$ cat src/rtl/fp_mul_arbiter_if.sv
// Request, multiplier and response bundle of fp_mul_arbiter.
// A requester's operands are accepted at the edge where its req_valid and req_ready are both high.
// A response transfers at the edge where resp_valid and resp_ready are both high.
interface fp_mul_arbiter_if #(
    parameter int NUM_REQ = 4,
    parameter int ID_W    = 2
);
    logic [NUM_REQ-1:0]    req_valid;
    logic [NUM_REQ-1:0]    req_ready;
    logic [32*NUM_REQ-1:0] req_a;
    logic [32*NUM_REQ-1:0] req_b;
    logic [2*NUM_REQ-1:0]  req_rmode;

    logic [22:0] mul_mantissa_num1;
    logic [22:0] mul_mantissa_num2;
    logic        mul_normilized_bit_num1;
    logic        mul_normilized_bit_num2;
    logic        mul_sign_num1;
    logic        mul_sign_num2;
    logic [7:0]  mul_exp_num1;
    logic [7:0]  mul_exp_num2;
    logic [1:0]  mul_rounding_mode;
    logic [31:0] mul_result;

    logic            resp_valid;
    logic            resp_ready;
    logic [31:0]     resp_result;
    logic [ID_W-1:0] resp_id;
    logic            busy;

    modport slave (
        input  req_valid, req_a, req_b, req_rmode, mul_result, resp_ready,
        output req_ready, mul_mantissa_num1, mul_mantissa_num2,
               mul_normilized_bit_num1, mul_normilized_bit_num2,
               mul_sign_num1, mul_sign_num2, mul_exp_num1, mul_exp_num2,
               mul_rounding_mode, resp_valid, resp_result, resp_id, busy
    );

    modport master (
        output req_valid, req_a, req_b, req_rmode, mul_result, resp_ready,
        input  req_ready, mul_mantissa_num1, mul_mantissa_num2,
               mul_normilized_bit_num1, mul_normilized_bit_num2,
               mul_sign_num1, mul_sign_num2, mul_exp_num1, mul_exp_num2,
               mul_rounding_mode, resp_valid, resp_result, resp_id, busy
    );
endinterface

$ cat src/rtl/fp_mul_arbiter.sv
// Round-robin scheduler sharing one combinational FP32 multiplier among NUM_REQ requesters.
// One operation in flight; operands are held MUL_LAT cycles before the product is sampled.
module fp_mul_arbiter #(
    parameter int NUM_REQ = 4,
    parameter int ID_W    = (NUM_REQ > 1) ? $clog2(NUM_REQ) : 1,
    parameter int MUL_LAT = 2
) (
    input  logic            clk,
    input  logic            rst_n,
    fp_mul_arbiter_if.slave bus,
    output logic [1:0]      o_dbg_state
);
    localparam int CNT_W = (MUL_LAT > 1) ? $clog2(MUL_LAT) : 1;

    typedef enum logic [1:0] {S_IDLE = 2'd0, S_EXEC = 2'd1, S_RESP = 2'd2} state_t;

    state_t             r_state, w_next_state;
    logic [ID_W-1:0]    r_rr_ptr, r_id, w_grant, w_ptr_next;
    logic [CNT_W-1:0]   r_cnt;
    logic               w_grant_found, w_accept, r_zero;
    logic [NUM_REQ-1:0] w_req_ready;
    logic [31:0]        w_a, w_b, r_result;
    logic               r_sign1, r_sign2, r_nb1, r_nb2;
    logic [7:0]         r_exp1, r_exp2;
    logic [22:0]        r_man1, r_man2;
    logic [1:0]         r_rmode, w_rmode;

    // Scan downward so the valid requester closest to r_rr_ptr is the last (winning) assignment.
    always_comb begin
        w_grant_found = 1'b0;
        w_grant       = '0;
        for (int k = NUM_REQ - 1; k >= 0; k--) begin
            if (bus.req_valid[(int'(r_rr_ptr) + k) % NUM_REQ]) begin
                w_grant_found = 1'b1;
                w_grant       = ID_W'((int'(r_rr_ptr) + k) % NUM_REQ);
            end
        end
    end

    assign w_a        = bus.req_a[32*int'(w_grant) +: 32];
    assign w_b        = bus.req_b[32*int'(w_grant) +: 32];
    assign w_rmode    = bus.req_rmode[2*int'(w_grant) +: 2];
    assign w_ptr_next = (int'(w_grant) == NUM_REQ - 1) ? '0 : w_grant + 1'b1;
    assign w_accept   = |(bus.req_valid & w_req_ready);

    always_ff @(posedge clk) begin
        if (!rst_n) r_state <= S_IDLE;
        else        r_state <= w_next_state;
    end

    always_comb begin
        w_next_state = r_state;
        case (r_state)
            S_IDLE:  if (w_accept)       w_next_state = S_EXEC;
            S_EXEC:  if (r_cnt == '0)    w_next_state = S_RESP;
            S_RESP:  if (bus.resp_ready) w_next_state = S_IDLE;
            default:                     w_next_state = S_IDLE;
        endcase
    end

    always_comb begin
        w_req_ready = '0;
        if (rst_n && (r_state == S_IDLE) && w_grant_found) w_req_ready[w_grant] = 1'b1;
        o_dbg_state = r_state;
    end

    always_ff @(posedge clk) begin
        if (!rst_n) begin
            r_rr_ptr <= '0;
            r_cnt    <= '0;
            r_id     <= '0;
            r_zero   <= 1'b0;
            r_result <= '0;
            r_sign1  <= 1'b0;
            r_sign2  <= 1'b0;
            r_nb1    <= 1'b0;
            r_nb2    <= 1'b0;
            r_exp1   <= '0;
            r_exp2   <= '0;
            r_man1   <= '0;
            r_man2   <= '0;
            r_rmode  <= '0;
        end else begin
            case (r_state)
                S_IDLE: begin
                    if (w_accept) begin
                        r_sign1  <= w_a[31];
                        r_exp1   <= w_a[30:23];
                        r_man1   <= w_a[22:0];
                        r_nb1    <= |w_a[30:23];
                        r_sign2  <= w_b[31];
                        r_exp2   <= w_b[30:23];
                        r_man2   <= w_b[22:0];
                        r_nb2    <= |w_b[30:23];
                        r_rmode  <= w_rmode;
                        r_id     <= w_grant;
                        r_zero   <= (w_a[30:0] == '0) || (w_b[30:0] == '0);
                        r_rr_ptr <= w_ptr_next;
                        r_cnt    <= CNT_W'(MUL_LAT - 1);
                    end
                end
                S_EXEC: begin
                    // Exact-zero operands skip the multiplier; only the sign survives.
                    if (r_cnt != '0) r_cnt <= r_cnt - 1'b1;
                    else r_result <= r_zero ? {r_sign1 ^ r_sign2, 31'b0} : bus.mul_result;
                end
                default: ;
            endcase
        end
    end

    assign bus.req_ready               = w_req_ready;
    assign bus.busy                    = (r_state != S_IDLE);
    assign bus.resp_valid              = (r_state == S_RESP);
    assign bus.resp_result             = r_result;
    assign bus.resp_id                 = r_id;
    assign bus.mul_sign_num1           = r_sign1;
    assign bus.mul_sign_num2           = r_sign2;
    assign bus.mul_exp_num1            = r_exp1;
    assign bus.mul_exp_num2            = r_exp2;
    assign bus.mul_mantissa_num1       = r_man1;
    assign bus.mul_mantissa_num2       = r_man2;
    assign bus.mul_normilized_bit_num1 = r_nb1;
    assign bus.mul_normilized_bit_num2 = r_nb2;
    assign bus.mul_rounding_mode       = r_rmode;
endmodule

$ cat src/flat_wrapper.sv
// flat-port wrapper written by rule: the top's interface ports become plain ports
module fp_mul_arbiter_flat 
#(
    parameter int NUM_REQ = 4,
    parameter int ID_W    = (NUM_REQ > 1) ? $clog2(NUM_REQ) : 1,
    parameter int MUL_LAT = 2
)
  (clk, rst_n, o_dbg_state, bus_req_valid, bus_req_a, bus_req_b, bus_req_rmode, bus_mul_result, bus_resp_ready, bus_req_ready, bus_mul_mantissa_num1, bus_mul_mantissa_num2, bus_mul_normilized_bit_num1, bus_mul_normilized_bit_num2, bus_mul_sign_num1, bus_mul_sign_num2, bus_mul_exp_num1, bus_mul_exp_num2, bus_mul_rounding_mode, bus_resp_valid, bus_resp_result, bus_resp_id, bus_busy);
  fp_mul_arbiter_if #(.NUM_REQ(NUM_REQ), .ID_W(ID_W)) bus_i ();
  input  logic clk;
  input  logic rst_n;
  output logic [1:0] o_dbg_state;
  input wire logic [$bits(bus_i.req_valid)-1:0] bus_req_valid;
  input wire logic [$bits(bus_i.req_a)-1:0] bus_req_a;
  input wire logic [$bits(bus_i.req_b)-1:0] bus_req_b;
  input wire logic [$bits(bus_i.req_rmode)-1:0] bus_req_rmode;
  input wire logic [$bits(bus_i.mul_result)-1:0] bus_mul_result;
  input wire logic [$bits(bus_i.resp_ready)-1:0] bus_resp_ready;
  output wire logic [$bits(bus_i.req_ready)-1:0] bus_req_ready;
  output wire logic [$bits(bus_i.mul_mantissa_num1)-1:0] bus_mul_mantissa_num1;
  output wire logic [$bits(bus_i.mul_mantissa_num2)-1:0] bus_mul_mantissa_num2;
  output wire logic [$bits(bus_i.mul_normilized_bit_num1)-1:0] bus_mul_normilized_bit_num1;
  output wire logic [$bits(bus_i.mul_normilized_bit_num2)-1:0] bus_mul_normilized_bit_num2;
  output wire logic [$bits(bus_i.mul_sign_num1)-1:0] bus_mul_sign_num1;
  output wire logic [$bits(bus_i.mul_sign_num2)-1:0] bus_mul_sign_num2;
  output wire logic [$bits(bus_i.mul_exp_num1)-1:0] bus_mul_exp_num1;
  output wire logic [$bits(bus_i.mul_exp_num2)-1:0] bus_mul_exp_num2;
  output wire logic [$bits(bus_i.mul_rounding_mode)-1:0] bus_mul_rounding_mode;
  output wire logic [$bits(bus_i.resp_valid)-1:0] bus_resp_valid;
  output wire logic [$bits(bus_i.resp_result)-1:0] bus_resp_result;
  output wire logic [$bits(bus_i.resp_id)-1:0] bus_resp_id;
  output wire logic [$bits(bus_i.busy)-1:0] bus_busy;
  assign bus_i.req_valid = bus_req_valid;
  assign bus_i.req_a = bus_req_a;
  assign bus_i.req_b = bus_req_b;
  assign bus_i.req_rmode = bus_req_rmode;
  assign bus_i.mul_result = bus_mul_result;
  assign bus_i.resp_ready = bus_resp_ready;
  assign bus_req_ready = bus_i.req_ready;
  assign bus_mul_mantissa_num1 = bus_i.mul_mantissa_num1;
  assign bus_mul_mantissa_num2 = bus_i.mul_mantissa_num2;
  assign bus_mul_normilized_bit_num1 = bus_i.mul_normilized_bit_num1;
  assign bus_mul_normilized_bit_num2 = bus_i.mul_normilized_bit_num2;
  assign bus_mul_sign_num1 = bus_i.mul_sign_num1;
  assign bus_mul_sign_num2 = bus_i.mul_sign_num2;
  assign bus_mul_exp_num1 = bus_i.mul_exp_num1;
  assign bus_mul_exp_num2 = bus_i.mul_exp_num2;
  assign bus_mul_rounding_mode = bus_i.mul_rounding_mode;
  assign bus_resp_valid = bus_i.resp_valid;
  assign bus_resp_result = bus_i.resp_result;
  assign bus_resp_id = bus_i.resp_id;
  assign bus_busy = bus_i.busy;
  fp_mul_arbiter #(.NUM_REQ(NUM_REQ), .ID_W(ID_W), .MUL_LAT(MUL_LAT)) u_core (.clk(clk), .rst_n(rst_n), .bus(bus_i), .o_dbg_state(o_dbg_state));
endmodule
$ cat config.mk
export PLATFORM = ihp-sg13g2
export DESIGN_NAME = fp_mul_arbiter_flat
export DESIGN_NICKNAME = d
export VERILOG_FILES = /design/src/rtl/fp_mul_arbiter_if.sv /design/src/rtl/fp_mul_arbiter.sv /design/src/flat_wrapper.sv
export SDC_FILE = /design/constraint.sdc
export NUM_CORES = 1
export LEC_CHECK = 0
export BUFFER_PORTS_ARGS = -buffer_cell sg13g2_buf_4
export CAP_MARGIN = 20
export CORE_UTILIZATION = 47
export CTS_CLUSTER_SIZE = 5
export DETAILED_ROUTE_END_ITERATION = 6
export PLACE_DENSITY = 0.83
export RECOVER_POWER = 25
export SLEW_MARGIN = 15
export SYNTH_ARGS = -nofsm -noshare
export SYNTH_HDL_FRONTEND = slang
export SYNTH_SLANG_ARGS = --single-unit
export TNS_END_PERCENT = 100
$ cat constraint.sdc
create_clock -name clk -period 2.1 [get_ports clk]
set_input_delay 0 -clock clk [delete_from_list [all_inputs] [get_ports clk]]
set_output_delay 0 -clock clk [all_outputs]
set_load 0.02 [all_outputs]
# Word-level counts from Yosys, hierarchy flattened
# Cells that the tools add are included.
# classes
addsub	5
magnitude_cmp	6
n_eq_ne	6
shifts	3
n_mux	31
bitwise_logic	6
n_reduce_logical	19
# ops
operator	n
$shiftx A128 B8 Y32	2
$logic_not A31 Y1	2
$mux W32	1
$mux W2	8
$reduce_or A8 Y1	2
$mux W1	14
$lt A3 B4 Y1 const B	3
$bmux W1 S2	4
$shiftx A8 B4 Y2	1
$lt A2 B3 Y1 const B	2
$pmux W2 S3	1
$reduce_and A2 Y1	3
$reduce_or A2 Y1	3
$add A2 B1 Y2 const B	2
$add A2 B2 Y2 const B	2
$and A4 B4 Y4	1
$eq A2 B1 Y1 const B	2
$mux W4	1
$ne A2 B2 Y1 const B	2
$reduce_bool A2 Y1	2
$reduce_or A4 Y1	1
$and A1 B1 Y1 const A	3
$logic_and A1 B1 Y1	3
$reduce_and A3 Y1	1
other kinds (10)	10
# totals
register_bits	108
in_bits	303
output_inout_bits	110

# Logic depth before layout (Yosys ltp)
# Gate-level depths: netlist of run 1.
# depth
depth_word	19
mapped_depth	11
ltp_nobuf	8

# Worst setup path after synthesis of run 1
# No wires, ideal clock.
# synth_path
path_type	flip-flop to flip-flop
start	reg u_core.r_rr_ptr[1]
end	reg u_core.r_zero
setup_ns	0.124
arrival_ns	1.413
path_slack_ns	0.563
path_stages_with_launch	10
path_buffers	2
period_less_slack_ns	1.537
path_cell_list	dfrbpq_1 mux2_1 a221oi_1 buf_2 buf_2 mux4_1 nor4_1 and4_1 a22oi_1 a21oi_1
# synth_via
elab_chain_len	16
# synth_rtl
item	line_no	text
from (decl)	fp_mul_arbiter.sv:18	logic [ID_W-1:0] r_rr_ptr, r_id, w_grant, w_ptr_next;
from (signal assigned)	fp_mul_arbiter.sv:98	r_rr_ptr <= w_ptr_next;
branches (longest 16 deep; another with $add A2 B2 Y2)	n/a	
to (signal assigned)	fp_mul_arbiter.sv:97	r_zero <= (w_a[30:0] == '0) || (w_b[30:0] == '0);
to (decl)	fp_mul_arbiter.sv:20	logic w_grant_found, w_accept, r_zero;
# Parallel ways; which one is timed is not known. The select of a mux whose other input is x is not followed.
# A chain may end at the register's enable or synchronous reset.

# Worst setup path after layout of run 1
# Same ends and word-level chain as after synthesis.

==> out/qor.yml, run 1 <==
clk_latency_ps: 300
synth_seq_cells: 108
drtAntennaViolNets: 0
dpl.cell_count: 1183
drv_slew: 0
wl_metal2_mm: 20.7
worst_path_largest_cell_delay_ps: 230
via_count: 6919
synthXorXnorAreaFrac_pct: 0.246
num-nets-final: 1539
path_cells: "mux2_1 > a221oi_1 > buf_8 > buf_4 > buf_1 > mux4_1 > nor4_1 > and4_1 > a22oi_1 > a21oi_1"
worst-setup-path-type: "reg2reg"
drcViolationCount: 0
cp_top_family: "buffers and inverters"
fp.dieH_um: 193
synth_comb_area_leader: "simple AND/OR/NAND/NOR gates"
ctsRootBufferMaster: "buf_8"
coreArea_um2: 24500
hold_class: "in2reg"
start_kind: "flop"
relSlewSlack_pct: 85.9
hold_viol_final: 0
die_w_um: 193
ctsLongestPathBuffers: 2
grt_first_pass_wirelength_mm: 61.3
cp-end-kind: "flop"
fin_crit_ps: 1960
vias_per_cell: 5.59
rsz0062_at_grt: "false"
fmax_ghz: 0.510
cts_tree: "done"
whs_ps: 45.0
initial_utilization_pct: 48.2
worstMarginPinSlew_ps: 354
wl_metal3_mm: 20.8
max-vdd-ir-drop_v: 0.0108
io_pins: 413
violations: "fanout limit"
synth_cells: 633
p_per_area_nw_per_um2: 356
dr.first_iter.drc_count: 450
yosys_warnings: 1
yosysSeqAreaShare_pct: 44.8
clkTransAtPathRegs_ps: 30
grt_overflow: 0
finalCritPeriodShare_pct: 93.3
dr_wl_metal4_mm: 1.44
drv_fanout: 1
syn_area_per_cell_um2: 18.6
cp_data_required_time_ps: 2270
grt_pass1_vias: 7642
stdcell_count: 1238
clock-sinks: 108
synth.cell_area_um2: 11800
dr.pass1.iters: 4
final_core_util_pct: 80.0
synth_mux_area_share_pct: 21.5
htree_levels: 4
port_buffers: 412
crit_arrival_ps: 2130
design.die.area_um2: 37400
avgRoutedWirePerCell_um: 34.7
rows: 41
skew_ps: 6.95
max_cap_viol_count: 0
status: "complete, but fails checks"
finalSetupTns_ps: 0
tap_cells: 0
gp_congestion: 0.698
regToRegSetupSlack_ps: 140
synth-compound-area-share_pct: 3.87
area_delta_synth_final_pct: 66.0
grt_usage_pct: 15.1
yosysUniqueCellTypes: 29
synthSimpleGateAreaFrac_pct: 22.3
setup_viol: 0
diodes: 0
grt_max_degree: 17
drive_gt1_share_pct: 32.1
antenna_found_initial: 0
dp_hpwl_mm: 36.9
path_buf_inv: 3
wl_mm: 43.0
numCtsBuffers: 17
cellLeakagePower_uw: 0.506
slowest_stage: "mux4_1"
critPathMaxFanout: 8
synth_stat cells, drive strengths merged:
| library cell | count | share of area (%) |
|---|---|---|
| a21oi | 42 | 3.2 |
| a221oi | 2 | 0.25 |
| a22oi | 1 | 0.092 |
| and3 | 1 | 0.11 |
| and4 | 4 | 0.49 |
| buf | 56 | 5.5 |
| dfrbpq | 108 | 45 |
| inv | 36 | 1.7 |
| mux2 | 1 | 0.15 |
| mux4 | 66 | 21 |
| nand2 | 138 | 8.5 |
| nand2b | 6 | 0.46 |
| nand3 | 68 | 5.2 |
| nor2 | 39 | 2.4 |
| nor2b | 4 | 0.37 |
| nor3 | 37 | 2.8 |
| nor4 | 15 | 1.8 |
| o21ai | 4 | 0.31 |
| or2 | 1 | 0.077 |
| or3 | 1 | 0.11 |
| tiehi | 1 | 0.062 |
| xnor2 | 1 | 0.12 |
| xor2 | 1 | 0.12 |
cells by family after synthesis:
| family | after synthesis |
|---|---|
| mux | 67 |
| xor+xnor | 2 |
| compound gates | 49 |
| flops | 108 |
| simple gates | 314 |
| buf+inv | 92 |
| other cells | 1 |
worst min-delay path: stages:
cell	delay (ps)
buf_4	60
mux4_1	170
nand2_1	40
nand2_1	40
registers in the layout, summed over array words and instances, names as in the netlist, 2 cells and up:
name / flops
u_core.bus.mul_mantissa_num1: 23
u_core.r_rr_ptr: 2
u_core.bus.mul_mantissa_num2: 23
u_core.bus.resp_result: 32
u_core.bus.resp_id: 2
u_core.o_dbg_state: 2
u_core.bus.mul_rounding_mode: 2
u_core.bus.mul_exp_num2: 8
u_core.bus.mul_exp_num1: 8
path summary, 6_finish.rpt:
check,from,endpoint,cells after the start
worst min-delay path,bus_req_rmode[0],u_core.bus.mul_rounding_mode[0],4
worst max-delay path,u_core.r_rr_ptr[1],u_core.r_zero,10
worst max register to register,u_core.r_rr_ptr[1],u_core.r_zero,10
worst min register to register,u_core.bus.mul_exp_num1[4],u_core.bus.mul_exp_num1[4],2
stage by stage:
| stage | setup WS, ps | total power (µW) | cell area, µm² |
|---|---|---|---|
| after global placement | 220 | 5250 | 18600 |
| after global routing | 33.1 | 7200 | 19600 |
| after CTS | 119 | 7060 | 20000 |
| after floorplan | 563 | 4350 | 12600 |
| after detailed placement | 192 | 5290 | 18600 |
| final | 141 | 6970 | 19600 |
power breakdown:
| group | internal (µW) | total, µW | switching, µW |
|---|---|---|---|
| logic | 1030 | 1960 | 929 |
| clock network | 1150 | 1720 | 575 |
| registers | 3170 | 3280 | 118 |
final cells by class:
type	instances	area, µm²
timing repair buffer	533	6880
multi-input combinational	432	5660
sequential	108	5290
fill	924	4890
tie	108	784
clock buffer	17	749
inverter	36	196
clock inverter	4	21.8
layer usage:
layer   vias up  track usage (%)  share of wire, %
Metal2     3232             34.9                48
Metal4        0            0.476               3.3
Metal5        -                0                 0
Metal3      194             26.0                49
Metal1     3493                -                 -
placed cells by master, fill, tap and decap left out, types with 2 or more instances in the layout:
cell	instances
inv_1	40
nor4_1	10
dfrbpq_1	108
buf_16	16
nand2_1	138
a221oi_1	2
nand3_1	68
nor4_2	5
buf_8	5
and4_1	4
nor2_1	39
nor2b_1	2
nand2b_1	6
dlygate4sd3_1	34
buf_1	125
o21ai_1	4
mux4_1	66
nor2b_2	2
nor3_1	37
buf_2	9
buf_4	361
a21oi_1	42
tiehi	108
repair_timing:
| item | 4_1_cts | 5_1_grt |
|---|---|---|
| setup buffers | 0 | 0 |
| endpoints found under the setup margin | 0 | 1 |
| hold buffers | 34 | 0 |
| hold endpoints to repair | 36 | 0 |
| gates resized for setup | 0 | 1 |
(Power assumes the default switching activity.)
==> run 2: changes to the inputs <==
==> constraint.sdc (replaced) <==
create_clock -name clk -period 2.2 [get_ports clk]
set_input_delay 0 -clock clk [delete_from_list [all_inputs] [get_ports clk]]
set_output_delay 0 -clock clk [all_outputs]
set_load 0.02 [all_outputs]
==> out/qor.yml, run 2 (same netlist as run 1, synthesis figures left out) <==
clk_latency_ps: 300  # about the same
vias_per_cell: 5.58  # about the same
relSlewSlack_pct: 83.4  # -2.5 points
via_count: 6896  # -0.33%
clock-sinks: 108  # unchanged
rows: 41  # unchanged
clkTransAtPathRegs_ps: 30  # about the same
slowest_stage: "nor4_1"
post-cts-setup-buffer-count: 0  # unchanged
skew_ps: 7.55  # +0.595 ps
violations: "fanout limit"
largest_register_ffs: 32  # unchanged
fin_crit_ps: 2060  # +99.9 ps
grt_pass1_vias: 7495  # -1.9%
hold_viol_final: 0  # unchanged
grt_first_pass_wirelength_mm: 60.7  # -1.0%
cts_tree: "done"
drv_fanout: 1  # unchanged
highest_layer: "Metal4"
cp_data_required_time_ps: 2360  # +90 ps
fp.dieH_um: 193  # unchanged
grt_usage_pct: 15.1  # -0.071 points
antenna_found_initial: 0  # unchanged
tap_cells: 0  # unchanged
wl_mm: 42.6  # -0.74%
hold_class: "in2reg"
seq_area_um2: 5290  # unchanged
drv_slew: 0  # unchanged
postPlaceCellArea_um2: 18600  # -0.15%
dr_wl_metal4_mm: 1.75  # +21%
fill_cells: 974  # +5.4%
whs_ps: 50.3  # +5.28 ps
path_buf_inv: 3  # unchanged
finalSetupTns_ps: 0  # unchanged
initial_utilization_pct: 48.2  # unchanged
coreArea_um2: 24500  # unchanged
grt_max_degree: 17  # unchanged
cellLeakagePower_uw: 0.499  # -1.5%
dr.first_iter.drc_count: 381  # -15%
cp-end-kind: "flop"
max-vdd-ir-drop_v: 0.0111  # +3.2%
design.die.area_um2: 37400  # unchanged
finalCritPeriodShare_pct: 93.6  # +0.30 points
multi_input_area_um2: 5650  # -0.19%
fmax_ghz: 0.486  # -4.8%
diodes: 0  # unchanged
worstMarginPinSlew_ps: 417  # +62.9 ps
max_cap_viol_count: 0  # unchanged
critPathMaxFanout: 8  # unchanged
gp_congestion: 0.681  # -2.5%
final_cell_mix: "buf_4, nand2_1, buf_1, dfrbpq_1, tiehi"
avgRoutedWirePerCell_um: 34.5  # -0.50%
finalInstanceArea_um2: 19500  # -0.19%
status: "complete, but fails checks"
ctsLongestPathBuffers: 2  # unchanged
io_pins: 413  # unchanged
power_uw: 6660  # -4.4%
ctsRootBufferMaster: "buf_8"
wl_metal3_mm: 20.7  # -0.85%
drcViolationCount: 0  # unchanged
port_buffers: 412  # unchanged
wl_metal2_mm: 20.2  # -2.2%
p_per_area_nw_per_um2: 341  # -4.2%
path_cells: "mux2_1 > a221oi_1 > buf_8 > buf_2 > buf_1 > mux4_1 > nor4_1 > and4_1 > a22oi_1 > a21oi_1"
die_w_um: 193  # unchanged
worst_path_largest_cell_delay_ps: 310  # +80 ps
start_kind: "flop"
mostFrequentLayoutCell: "buf_4"
dr.pass1.iters: 4  # unchanged
area_delta_synth_final_pct: 65.6
num-nets-final: 1536  # -0.19%
drtAntennaViolNets: 0  # unchanged
grt_overflow: 0  # unchanged
drive_gt1_share_pct: 31.7  # -0.41 points
htree_levels: 4  # unchanged
numCtsBuffers: 17  # unchanged
setup_viol: 0  # unchanged
worst-setup-path-type: "reg2reg"
post_cts_resized: 0  # unchanged
dp_hpwl_mm: 35.7  # -3.1%
rsz0062_at_grt: "false"
cp_top_family: "simple AND/OR/NAND/NOR gates"
crit_arrival_ps: 2220  # +90 ps
==> run 2: worst register-to-register path, stage delays in order, from the launching register on <==
cell and delay, ps:
dfrbpq_1 220, mux2_1 180, a221oi_1 190, buf_8 150, buf_2 90, buf_1 180, mux4_1 190, nor4_1 310
and4_1 220, a22oi_1 80, a21oi_1 100
==> run 2: cell type report <==
cell class                 count  share of cell area [%]
inverter                      36                    1.00
sequential                   108                    27.1
timing repair buffer         530                    35.1
clock buffer                  17                    3.83
tie                          108                    4.01
clock inverter                 4                   0.111
multi-input combinational    432                    28.9
==> run 2: where the power goes <==
part	switching [µW]	total (µW)	internal (µW)
Clock	558	1650	1090
Sequential	107	3130	3020
Combinational	887	1880	991
Total	1550	6660	5110
==> run 2: final timing paths <==
check	start	endpoint	slack, ps	depth (start not counted)
hold / removal	bus_req_b[31]	u_core.bus.mul_sign_num2	50	4
setup / recovery	u_core.r_rr_ptr[1]	u_core.r_zero	140	10
hold reg to reg	u_core.bus.mul_rounding_mode[1]	u_core.bus.mul_rounding_mode[1]	290	2
setup reg to reg	u_core.r_rr_ptr[1]	u_core.r_zero	140	10
==> run 2: what timing repair did <==
item / 4_1_cts / 5_1_grt
setup endpoints to repair: 0 / 0
hold endpoints to repair: 35 / 0
hold buffers: 34 / 0
==> run 2: through the flow <==
| stage | cells | util, % | worst slack, ps |
|---|---|---|---|
| 4_1_cts | 1235 | 81.4 | 162 |
| 3_5_place_dp | 1180 | 76.0 | 219 |
| 3_3_place_gp | 1180 | 76.0 | 301 |
| 5_1_grt | 1235 | 79.9 | 69.8 |
| 2_1_floorplan | 740 | - | 663 |
| 6_report | 1235 | 79.9 | 141 |
==> run 2: metal layers <==
layer / up-vias / track usage [%]
Metal1: 3490 / -
Metal2: 3178 / 34.8
Metal3: 228 / 25.7
Metal4: 0 / 0.690
Metal5: - / 0
